==> src/rtl/mem_arbiter.sv <==
// mem_arbiter: shares one off-chip memory port between the I-cache and D-cache.
// One client is granted at a time and gets a registered memory request.
// The owner receives the response data and a one-cycle ready pulse.
// A watchdog aborts transactions that memory never answers.
// Optional feature: define MEM_ARB_RR_EN for round-robin arbitration on
// simultaneous requests. Without it, the arbiter uses fixed D-over-I priority.
//
// Handshake: a client holds read/write (level) until its x_ready pulse.
// x_ready is high for exactly one cycle, in DONE. The client must drop its
// request by the following IDLE cycle. Memory sees mem_read/mem_write held
// constant until the single-cycle mem_ready, which is only honoured in SERVE.
module mem_arbiter #(
  parameter int ADDR_W  = 28,
  parameter int DATA_W  = 128,
  parameter int TIMEOUT = 1023
) (
  input  logic              clk,
  input  logic              rst,
  input  logic              i_read,
  input  logic              i_write,
  input  logic [ADDR_W-1:0] i_addr,
  input  logic [DATA_W-1:0] i_wdata,
  output logic [DATA_W-1:0] i_rdata,
  output logic              i_ready,
  input  logic              d_read,
  input  logic              d_write,
  input  logic [ADDR_W-1:0] d_addr,
  input  logic [DATA_W-1:0] d_wdata,
  output logic [DATA_W-1:0] d_rdata,
  output logic              d_ready,
  output logic              mem_read,
  output logic              mem_write,
  output logic [ADDR_W-1:0] mem_addr,
  output logic [DATA_W-1:0] mem_wdata,
  input  logic [DATA_W-1:0] mem_rdata,
  input  logic              mem_ready,
  output logic              busy,
  output logic              err,
  output logic [1:0]        dbg_state
);

  typedef enum logic [1:0] {
    IDLE    = 2'd0,
    SERVE_I = 2'd1,
    SERVE_D = 2'd2,
    DONE    = 2'd3
  } state_t;

  // A 1-bit counter is kept when the watchdog is disabled, so the widths stay legal.
  localparam int CNT_W = (TIMEOUT > 0) ? $clog2(TIMEOUT + 1) : 1;
  localparam logic [CNT_W-1:0] CNT_MAX = '1;
  localparam logic [CNT_W-1:0] CNT_LIM = CNT_W'(TIMEOUT);

  state_t           state;
  logic [CNT_W-1:0] cnt;
  logic [CNT_W-1:0] cnt_inc;
  logic             timeout_hit;
  logic             i_req;
  logic             d_req;
  logic             grant_d;
  logic             sel_read;
  logic             sel_write;
  logic [ADDR_W-1:0] sel_addr;
  logic [DATA_W-1:0] sel_wdata;

  assign i_req = i_read | i_write;
  assign d_req = d_read | d_write;

`ifdef MEM_ARB_RR_EN
  // last_d = 1 when the most recent grant went to D; reset means "last was I".
  logic last_d;
  assign grant_d = d_req & (~i_req | ~last_d);
`else
  assign grant_d = d_req;
`endif

  assign sel_read  = grant_d ? d_read  : i_read;
  assign sel_write = grant_d ? d_write : i_write;
  assign sel_addr  = grant_d ? d_addr  : i_addr;
  assign sel_wdata = grant_d ? d_wdata : i_wdata;

  // The counter saturates instead of wrapping. timeout_hit fires as the edge
  // completes the TIMEOUT-th SERVE cycle.
  assign cnt_inc     = (cnt == CNT_MAX) ? cnt : cnt + CNT_W'(1);
  assign timeout_hit = (TIMEOUT > 0) && (cnt_inc == CNT_LIM);

  assign busy      = (state != IDLE);
  assign dbg_state = state;

  // Arbitration FSM with registered memory strobes, response data and ready pulses.
  always_ff @(posedge clk) begin
    if (rst) begin
      state     <= IDLE;
      cnt       <= '0;
      mem_read  <= 1'b0;
      mem_write <= 1'b0;
      mem_addr  <= '0;
      mem_wdata <= '0;
      i_rdata   <= '0;
      d_rdata   <= '0;
      i_ready   <= 1'b0;
      d_ready   <= 1'b0;
      err       <= 1'b0;
`ifdef MEM_ARB_RR_EN
      last_d    <= 1'b0;
`endif
    end else begin
      i_ready <= 1'b0;
      d_ready <= 1'b0;
      case (state)
        IDLE: begin
          if (i_req | d_req) begin
            state     <= grant_d ? SERVE_D : SERVE_I;
            mem_addr  <= sel_addr;
            mem_wdata <= sel_wdata;
            mem_write <= sel_write;
            mem_read  <= sel_read & ~sel_write;
            cnt       <= '0;
`ifdef MEM_ARB_RR_EN
            last_d    <= grant_d;
`endif
          end
        end
        SERVE_I, SERVE_D: begin
          cnt <= cnt_inc;
          if (mem_ready) begin
            if (mem_read) begin
              if (state == SERVE_D) d_rdata <= mem_rdata;
              else                  i_rdata <= mem_rdata;
            end
            if (state == SERVE_D) d_ready <= 1'b1;
            else                  i_ready <= 1'b1;
            mem_read  <= 1'b0;
            mem_write <= 1'b0;
            state     <= DONE;
          end else if (timeout_hit) begin
            mem_read  <= 1'b0;
            mem_write <= 1'b0;
            err       <= 1'b1;
            state     <= IDLE;
          end
        end
        DONE: state <= IDLE;
        default: state <= IDLE;
      endcase
    end
  end

endmodule
==> config.mk <==
export PLATFORM = ihp-sg13g2
export DESIGN_NAME = mem_arbiter
export DESIGN_NICKNAME = d
export VERILOG_FILES = /design/src/rtl/mem_arbiter.sv
export SDC_FILE = /design/constraint.sdc
export NUM_CORES = 1
export LEC_CHECK = 0
export BUFFER_PORTS_ARGS = -buffer_cell sg13g2_buf_2
export CAP_MARGIN = 20
export CORE_UTILIZATION = 45
export CTS_BUF_LIST = sg13g2_buf_4
export CTS_CLUSTER_SIZE = 6
export DETAILED_ROUTE_END_ITERATION = 8
export PLACE_DENSITY = 0.74
export SLEW_MARGIN = 20
export SYNTH_ARGS = -nofsm -noshare
export SYNTH_HDL_FRONTEND = slang
export SYNTH_SLANG_ARGS = --single-unit
==> constraint.sdc <==
create_clock -name clk -period 1.6 [get_ports clk]
set_input_delay 0 -clock clk [delete_from_list [all_inputs] [get_ports clk]]
set_output_delay 0 -clock clk [all_outputs]
set_load 0.01 [all_outputs]
==> metrics.cfg, run 1 <==
[outcome]
status = finished with violations
violations = fanout limit

[layout]
diodes = 0
final_cell_mix = buf_2, nand2_1, dlygate4sd3_1
final_nets = 4506
fillers = 3726
drive_gt1_frac = 0.292
final_common_cell = buf_2
syn_to_final_growth_pct = 49.4

[drt]
drt_wl_total_um = 137000
remaining_drc_errors = 0
drt_pass1_iterations = 5
drt_iter0_markers = 1811
wl_per_cell_um = 33.4
ant_nets = 0
vias = 22900
viasPerCell = 5.60

[critical_path]
critical_path_peak_fanout = 8
cpMaxStageDelayCell = dlygate4sd3_1
worstPathRequired_ns = 1.94
critPathBufInv = 3
cp-end-kind = flop
critPathKind = flop to flop
crit_family = buffers and inverters
arrival_ns = 1.82
crit_path_max_incr_delay_ns = 0.39
path_cells = nor2_2, nand2b_2, buf_16, buf_1, nor2_1, nor3_1, dlygate4sd3_1
start_kind = flop

[synth]
ys_types = 35
syn_inst = 2104
synth_ff_type = dfrbpq_1
synth_compound_gate_area_share = 0.0696
yosysSeqAreaShare = 0.540
synth_mux_area_frac = 0.0732
syn_avg_cell_area_sq_um = 18.5
yosys.area_share.simple = 0.232
synth_xor_area_frac = 0.000746
ys_ff_latch = 429
synth_comb_area_leader = simple AND/OR/NAND/NOR gates
synth_area_sq_mm = 0.0389
ys_warn_count = 1

[floorplanning]
die-area_sq_mm = 0.108
coreArea_sq_mm = 0.0855
ios = 867
die_y_um = 329
initial_core_util = 0.455
well_tap_count = 0
die_width_um = 329
rows = 77

[timing]
setup_viol = 0
whs_ns = 0.0921
max_clock_freq_ghz = 0.675
min_period_ns = 1.48
drv_fanout = 1
fin_skew_ns = 0.0336
relSlewSlack = 0.880
hold_viol_final = 0
slew_violations = 0
rsz0062_at_grt = false
worst_pin_slew_ns = 0.302
min_period_over_period = 0.925

[power]
p_int_mw = 21.2
switchingPower_mw = 6.87
power_frac_seq = 0.589
p_per_area_mw_per_mm2 = 482
clkPwrFrac = 0.182
p_comb_frac = 0.229
p_sw_frac = 0.245
leakage_nw = 2210
peakVddDrop_v = 0.0186
power_mw = 28.1

[clocking]
clock-sinks = 429
clockRootBuffer = buf_4
clockBufferDepth = 3
cts_tree = built
path_clk_slew_ns = 0.05
clkLatencyLatePin_ns = 0.48
numCtsBuffers = 96
htree_levels = 4

[global_routing]
antenna_found_initial = 0
grt_overflow_total = 0
first_global_vias = 23300
grt_pass1_wl_um = 193000
grt_max_degree = 17
grtUsageTotal = 0.159

[min_path]
hp-class = input pin to flop

[placed_design]
dp_hpwl_um = 97000
place_congestion = 0.633
port_buffers = 866

[job]
cap_violations = 0

-- final cells by class --
class,count,area [sq um],area share
inverter,10,59.9,0.00103
timing repair buffer,1606,17700,0.305
multi-input combinational,1487,14600,0.252
clock buffer,97,1410,0.0242
clock inverter,36,214,0.00368
sequential,429,21000,0.361
tie,429,3110,0.0535
-- through the flow --
stage / instances / setup TNS [ns] / setup slack, ns / util / instance area (sq um)
floorplan: 2532 / 0 / 0.543 / - / 42000
finish: 4094 / 0 / 0.119 / 0.680 / 58200
global placement: 3504 / 0 / 0.234 / 0.574 / 49100
CTS: 4091 / 0 / 0.00961 / 0.680 / 58100
detailed placement: 3505 / -0.390 / -0.0583 / 0.574 / 49100
global route: 4094 / 0 / 0.00509 / 0.680 / 58200
-- cells in the mapped netlist (13+ instances only) --
library cell	count	share of area
buf_1	47	0.0088
mux2_1	157	0.073
nor2_1	323	0.060
buf_8	55	0.033
nor3_2	144	0.060
buf_4	48	0.018
buf_16	18	0.021
nand2_1	515	0.096
o21ai_1	13	0.0030
a21oi_1	260	0.061
nor3_1	21	0.0049
dfrbpq_1	429	0.54
-- what timing repair did --
| action | 4_1_cts | 5_1_grt |
|---|---|---|
| pin swaps | 0 | 1 |
| hold buffers | 453 | 0 |
| gates cloned | 0 | 0 |
| endpoints found under the setup margin | 10 | 22 |
| endpoints found under the hold margin | 428 | 0 |
| setup buffers | 0 | 3 |
| resized for setup | 1 | 7 |
-- state kept, by name, summed over array words and instances (netlist names) --
name and cells:
cnt 10, d_rdata 128, i_rdata 128, mem_wdata 128, dbg_state 2, err 1
i_ready 1, mem_write 1, d_ready 1, mem_addr 28, mem_read 1
-- worst paths after layout --
path                               startpoint           end  slack [ns]  depth (start not counted)
worst max register to register   dbg_state[1]  mem_wdata[0]        0.12                          7
worst min-delay path            mem_rdata[77]   i_rdata[77]        0.09                          4
worst min register to register    i_rdata[60]   i_rdata[60]        0.30                          2
worst max-delay path             dbg_state[1]  mem_wdata[0]        0.12                          7
-- power groups by stage --
| stage | Sequential, mW | Clock, mW | Combinational (mW) |
|---|---|---|---|
| 2_1_floorplan | 16.7 | 0 | 3.55 |
| 3_3_place_gp | 16.6 | 0 | 5.08 |
| 3_5_place_dp | 16.6 | 0 | 5.15 |
| 4_1_cts | 16.4 | 5.01 | 5.96 |
| 5_1_grt | 16.6 | 5.53 | 6.84 |
| 6_report | 16.5 | 5.10 | 6.44 |
-- cells by family (layout without fill, tap and decap cells) --
logic type	after synthesis	count (layout)
AND/OR/NAND/NOR	1038	1038
other	1	429
AO/OA/AOI/OAI	290	290
XOR/XNOR	2	2
flip-flops	429	429
buffers and inverters	187	1749
multiplexers	157	157
-- routing by layer --
| metal | global-route usage | up-vias | wire (um) |
|---|---|---|---|
| Metal1 | - | 10800 | - |
| Metal2 | 0.382 | 10900 | 67100 |
| Metal3 | 0.236 | 1165 | 56600 |
| Metal4 | 0.0345 | 18 | 13000 |
| Metal5 | 0.000350 | - | 213 |
-- worst reg2reg max path, stage by stage, from the launching register on --
cell	delay [ns]
dfrbpq_1	0.25
nor2_2	0.17
nand2b_2	0.18
buf_16	0.13
buf_1	0.12
nor2_1	0.08
nor3_1	0.05
dlygate4sd3_1	0.39
(Power assumes the default switching activity.)
==> run 2: changes to the inputs <==
RECOVER_POWER = 50   (was not set)
==> run 2 against run 1 <==
Compared with the run above:
- the flow still finishes with violations (fanout limit)
- clock-buffer cell count unchanged
- utilization down 0.91 points
- register-to-register slack about the same
- via count up 0.62%
==> metrics.cfg, run 2 (synthesis gave the netlist of run 1 again) <==
[floorplanning]
well_tap_count = 0  ; unchanged
die_width_um = 329  ; unchanged
die_y_um = 329  ; unchanged
ios = 867  ; unchanged
rows = 77  ; unchanged
initial_core_util = 0.455  ; unchanged
coreArea_sq_mm = 0.0855  ; unchanged
die-area_sq_mm = 0.108  ; unchanged

[clocking]
numCtsBuffers = 96  ; unchanged
clock-sinks = 429  ; unchanged
clockBufferDepth = 3  ; unchanged
clockRootBuffer = buf_4
htree_levels = 4  ; unchanged
clkLatencyLatePin_ns = 0.48  ; about the same
cts_tree = built
path_clk_slew_ns = 0.05  ; about the same

[critical_path]
cp-end-kind = flop
crit_path_max_incr_delay_ns = 0.25  ; -0.14 ns
path_cells = nor2b_1, and3_1, buf_1, buf_1, buf_1, nand2_1, a21oi_1
critPathKind = flop to flop
start_kind = flop
worstPathRequired_ns = 1.93  ; about the same
arrival_ns = 1.82  ; about the same
crit_top_cell = buf_1
crit_family = buffers and inverters
critical_path_peak_fanout = 8  ; unchanged
cpMaxStageDelayCell = buf_1
critPathBufInv = 3  ; unchanged

[min_path]
hp-class = input pin to flop

[layout]
drive_gt1_frac = 0.190  ; -0.103
final_cell_mix = buf_1, nand2_1, buf_2
diodes = 0  ; unchanged
syn_to_final_growth_pct = 47.4
final_nets = 4506  ; unchanged
fin_area_sq_mm = 0.0574  ; -1.3%
stdcell_count = 4094  ; unchanged
top_regs = d_rdata (128), i_rdata (128), mem_wdata (128)
final_common_cell = buf_1
final_core_util = 0.671  ; -0.00913

[timing]
slew_violations = 0  ; unchanged
max_clock_freq_ghz = 0.672  ; -0.47%
min_period_over_period = 0.930  ; +0.00436
fin_skew_ns = 0.0343  ; +0.000754 ns
tns_ns = 0  ; unchanged
min_period_ns = 1.49  ; +0.00698 ns
hold_viol_final = 0  ; unchanged
rsz0062_at_grt = false
relSlewSlack = 0.881  ; +0.00161
drv_fanout = 1  ; unchanged
worst_pin_slew_ns = 0.298  ; -0.00405 ns
setup_viol = 0  ; unchanged

[drt]
wl_per_cell_um = 33.4  ; -0.14%
wl_metal2_um = 67000  ; -0.13%
dr_wl_metal4_um = 12700  ; -1.8%
drt_iter0_markers = 1814  ; +0.17%
wl_metal3_um = 56800  ; +0.28%
drt_pass1_iterations = 5  ; unchanged
remaining_drc_errors = 0  ; unchanged
drt_wl_total_um = 137000  ; -0.14%
viasPerCell = 5.63  ; +0.62%
ant_nets = 0  ; unchanged
vias = 23100  ; +0.62%

[placed_design]
postPlaceCellArea_sq_mm = 0.0491  ; unchanged
post-place-cells = 3505  ; unchanged
port_buffers = 866  ; unchanged
dp_hpwl_um = 97000  ; unchanged
place_congestion = 0.633  ; unchanged

[outcome]
violations = fanout limit
status = finished with violations

[global_routing]
antenna_found_initial = 0  ; unchanged
first_global_vias = 23300  ; unchanged
grt_overflow_total = 0  ; unchanged
grtUsageTotal = 0.159  ; unchanged
grt_max_degree = 17  ; unchanged
grt_pass1_wl_um = 193000  ; unchanged

[power]
leakage_nw = 2190  ; -0.85%
peakVddDrop_v = 0.0187  ; +0.54%
p_per_area_mw_per_mm2 = 485  ; +0.49%

[job]
cap_violations = 0  ; unchanged

run 2: changes by cell type in the layout (fill, tap and decap cells not counted):
cell,before,now
buf_8,14,13
nor2b_1,1,2
buf_2,907,488
buf_1,226,646
nor2b_2,1,0
run 2: report_power, final:
group	switching [mW]	total, mW	internal (mW)
Combinational	3.55	6.21	2.66
Clock	2.78	5.09	2.31
Sequential	0.515	16.5	16.0
Total	6.84	27.8	21.0
run 2: path summary, 6_finish.rpt:
path                               endpoint           from  slack, ns  cells after the start
worst max-delay path            d_rdata[88]   dbg_state[0]       0.11                      7
worst max register to register  d_rdata[88]   dbg_state[0]       0.11                      7
worst min-delay path            i_rdata[77]  mem_rdata[77]       0.09                      4
worst min register to register  i_rdata[93]    i_rdata[93]       0.30                      2
run 2: worst register-to-register path: cells and delay by family (launching register included):
kind                   cells  stage delay, ns
and+or+nand+nor            3            0.38
AOI/OAI and AO/OA          1            0.08
buffers and inverters      3            0.70
DFF                        1            0.22
run 2: cell type report:
class                   instances  area (sq um)
clock buffers                  97          1410
tie cells                     429          3110
repair buffers               1606         16900
multi-input cells            1487         14600
clock inverters                36           214
flip-flops and latches        429         21000
fillers                      3996         28100
inverters                      10          59.9
run 2: repair_timing:
action                                  4_1_cts  5_1_grt
hold buffers                                453        0
cloned                                        0        0
setup buffers                                 0        3
resized for setup                             1        7
endpoints found under the setup margin       10       22
endpoints found under the hold margin       428        0
pin swaps                                     0        1
run 2: metal layers:
metal   track usage  part of all wire  vias to the layer above
Metal4       0.0345             0.093                       13
Metal3        0.236              0.42                     1192
Metal5     0.000350            0.0013                        -
Metal2        0.382              0.49                    11100
Metal1            -                 -                    10800
run 2: stage by stage:
stage	setup WS, ns	total power, mW	hold WS, ns
2_1_floorplan	0.543	20.3	0.106
3_3_place_gp	0.234	21.7	0.176
3_5_place_dp	-0.0583	21.8	0.181
4_1_cts	0.00961	27.4	0.0450
5_1_grt	0.0112	28.7	0.0210
6_report	0.112	27.8	0.0945
==> run 3: changes to the inputs <==
CTS_BUF_LIST = sg13g2_buf_8   (was sg13g2_buf_4)
==> run 3 against run 2 <==
Compared with the run above:
- the run ends with fanout limit, setup timing unresolved
- total power grew 8.9%
- final cell count is 1.3% lower
- sequential power hardly changed
- critical path depth grew 3
- setup slack got worse by 0.16 ns
- first-iteration DRC count grew 4.8%
- critical path type is now input pin to flop
==> metrics.cfg, run 3 (synthesis gave the netlist of run 1 again) <==
[outcome]
status = finished with violations
violations = fanout limit, setup timing

[critical_path]
regToRegSetupSlack_ns = 0.15  ; +0.04 ns
worstReg2RegStart = dbg_state[0]
reg2reg_depth = 9  ; +2
start_kind = input pin
critPathKind = input pin to flop
path_cells = dlygate4sd3_1, buf_2, nor2_2, buf_8, buf_1, buf_1, mux2_1, dlygate4sd3_1, nor2_1, nor3_2
worstPathRequired_ns = 1.82  ; -0.11 ns
critical_path_peak_fanout = 7  ; -1
cpMaxStageDelayCell = dlygate4sd3_1
cp-end-kind = flop
crit_path_max_incr_delay_ns = 0.41  ; +0.16 ns
r2r_end = i_rdata[126]
arrival_ns = 1.86  ; +0.04 ns

[placed_design]
port_buffers = 866  ; unchanged
post-place-cells = 3505  ; unchanged
postPlaceCellArea_sq_mm = 0.0491  ; unchanged
dp_hpwl_um = 97000  ; unchanged
place_congestion = 0.633  ; unchanged

[clocking]
clockBufferDepth = 3  ; unchanged
path_clk_slew_ns = 0.03  ; -0.02 ns
clock-sinks = 429  ; unchanged
numCtsBuffers = 89  ; -7.3%
clkLatencyLatePin_ns = 0.35  ; -0.13 ns
cts_tree = built
htree_levels = 4  ; unchanged
clockRootBuffer = buf_8

[drt]
wl_metal2_um = 66800  ; -0.35%
vias = 23000  ; -0.15%
dr_wl_metal4_um = 13200  ; +3.7%
drt_pass1_iterations = 5  ; unchanged
viasPerCell = 5.70  ; +1.2%
ant_nets = 0  ; unchanged
drt_iter0_markers = 1901  ; +4.8%
wl_metal3_um = 56500  ; -0.46%
remaining_drc_errors = 0  ; unchanged
wl_per_cell_um = 33.8  ; +1.3%
drt_wl_total_um = 137000  ; about the same

[floorplanning]
well_tap_count = 0  ; unchanged
ios = 867  ; unchanged
rows = 77  ; unchanged
die_y_um = 329  ; unchanged
die-area_sq_mm = 0.108  ; unchanged
coreArea_sq_mm = 0.0855  ; unchanged
initial_core_util = 0.455  ; unchanged
die_width_um = 329  ; unchanged

[global_routing]
antenna_found_initial = 0  ; unchanged
grt_overflow_total = 0  ; unchanged
first_global_vias = 23000  ; -1.1%
grt_pass1_wl_um = 191000  ; -0.94%
grtUsageTotal = 0.157  ; -0.00164
grt_max_degree = 17  ; unchanged

[timing]
hold_viol_final = 0  ; unchanged
slew_violations = 0  ; unchanged
setup_viol = 7  ; +7
fin_skew_ns = 0.00691  ; -0.0274 ns
drv_fanout = 1  ; unchanged
worst_pin_slew_ns = 0.293  ; -0.00452 ns
relSlewSlack = 0.883  ; +0.00180
setup_ws_ns = -0.0437  ; -0.156 ns
tns_ns = -0.124  ; -0.124 ns
min_period_over_period = 1.03  ; +0.0975
min_period_ns = 1.64  ; +0.156 ns
max_clock_freq_ghz = 0.608  ; -9.5%

[job]
cap_violations = 0  ; unchanged

[layout]
final_common_cell = buf_1
top_regs = d_rdata (128), i_rdata (128), mem_wdata (128)
fillers = 3940  ; -1.4%
final_nets = 4481  ; -0.55%
diodes = 0  ; unchanged
seqCellArea_sq_mm = 0.0210  ; unchanged
final_cell_mix = buf_1, nand2_1, buf_2
drive_gt1_frac = 0.191  ; +0.00174
stdcell_count = 4041  ; -1.3%
fin_area_sq_mm = 0.0578  ; +0.75%
syn_to_final_growth_pct = 48.5
final_core_util = 0.676  ; +0.00503
multiInputGateArea_sq_mm = 0.0146  ; unchanged

[min_path]
hp-class = input pin to flop
min_path_cells = 4  ; unchanged
whs_endpoint = mem_wdata[18]
min_from = d_wdata[18]

[power]
p_per_area_mw_per_mm2 = 524  ; +8.1%
leakage_nw = 2200  ; +0.23%
power_mw = 30.3  ; +8.9%
peakVddDrop_v = 0.0172  ; -8.0%

## run 3: changes by cell type in the layout (fill, tap and decap cells not counted), sizes merged
cell	before	now
dlygate4sd3	453	436
inv	46	10
## run 3: how the worst max path moves through the flow
stage               cells past startpoint  slack [ns]              to          from
finish                                 10       -0.04   mem_wdata[31]        d_read
global route                           10       -0.02   mem_wdata[26]        d_read
CTS                                    10        0.02  mem_wdata[106]        d_read
detailed placement                     10       -0.06    i_rdata[115]  dbg_state[0]
global placement                        8        0.23     i_rdata[49]  dbg_state[0]
floorplan                               5        0.54          cnt[8]  dbg_state[0]
## run 3: per-stage QoR
stage	hold slack (ns)	worst slack, ns
floorplan	0.106	0.543
CTS	0.000459	0.0206
detailed placement	0.181	-0.0583
finish	0.0336	-0.0437
global placement	0.176	0.234
global route	-0.00954	-0.0223
## run 3: per-layer routing
layer	vias up	track usage	share of wire
Metal5	-	0.000350	0.0012
Metal4	16	0.0309	0.097
Metal3	1257	0.232	0.41
Metal2	11000	0.383	0.49
Metal1	10700	-	-
## run 3: what timing repair did
| item | in CTS | in global routing |
|---|---|---|
| gates resized for setup | 2 | 9 |
| pin swaps | 1 | 1 |
| endpoints found under the setup margin | 8 | 53 |
| hold buffers | 433 | 3 |
| setup buffers | 1 | 1 |
| endpoints found under the hold margin | 416 | 2 |
## run 3: area by class of cell
type | count | area share
Sequential cell | 429 | 0.364
Timing Repair Buffer | 1588 | 0.289
Multi-Input combinational cell | 1487 | 0.253
Tie cell | 429 | 0.0539
Clock buffer | 98 | 0.0400
Inverter | 10 | 0.00104
## run 3: critical path: cells and delay by family
kind                   cells  cell delay, ns
buffers and inverters      6            1.42
multiplexers               1            0.20
AND/OR/NAND/NOR            3            0.24
## run 3: power by group
part | switching, mW | total, mW | internal (mW)
Sequential | 0.504 | 16.6 | 16.1
Combinational | 3.54 | 6.17 | 2.63
Clock | 3.06 | 7.55 | 4.49
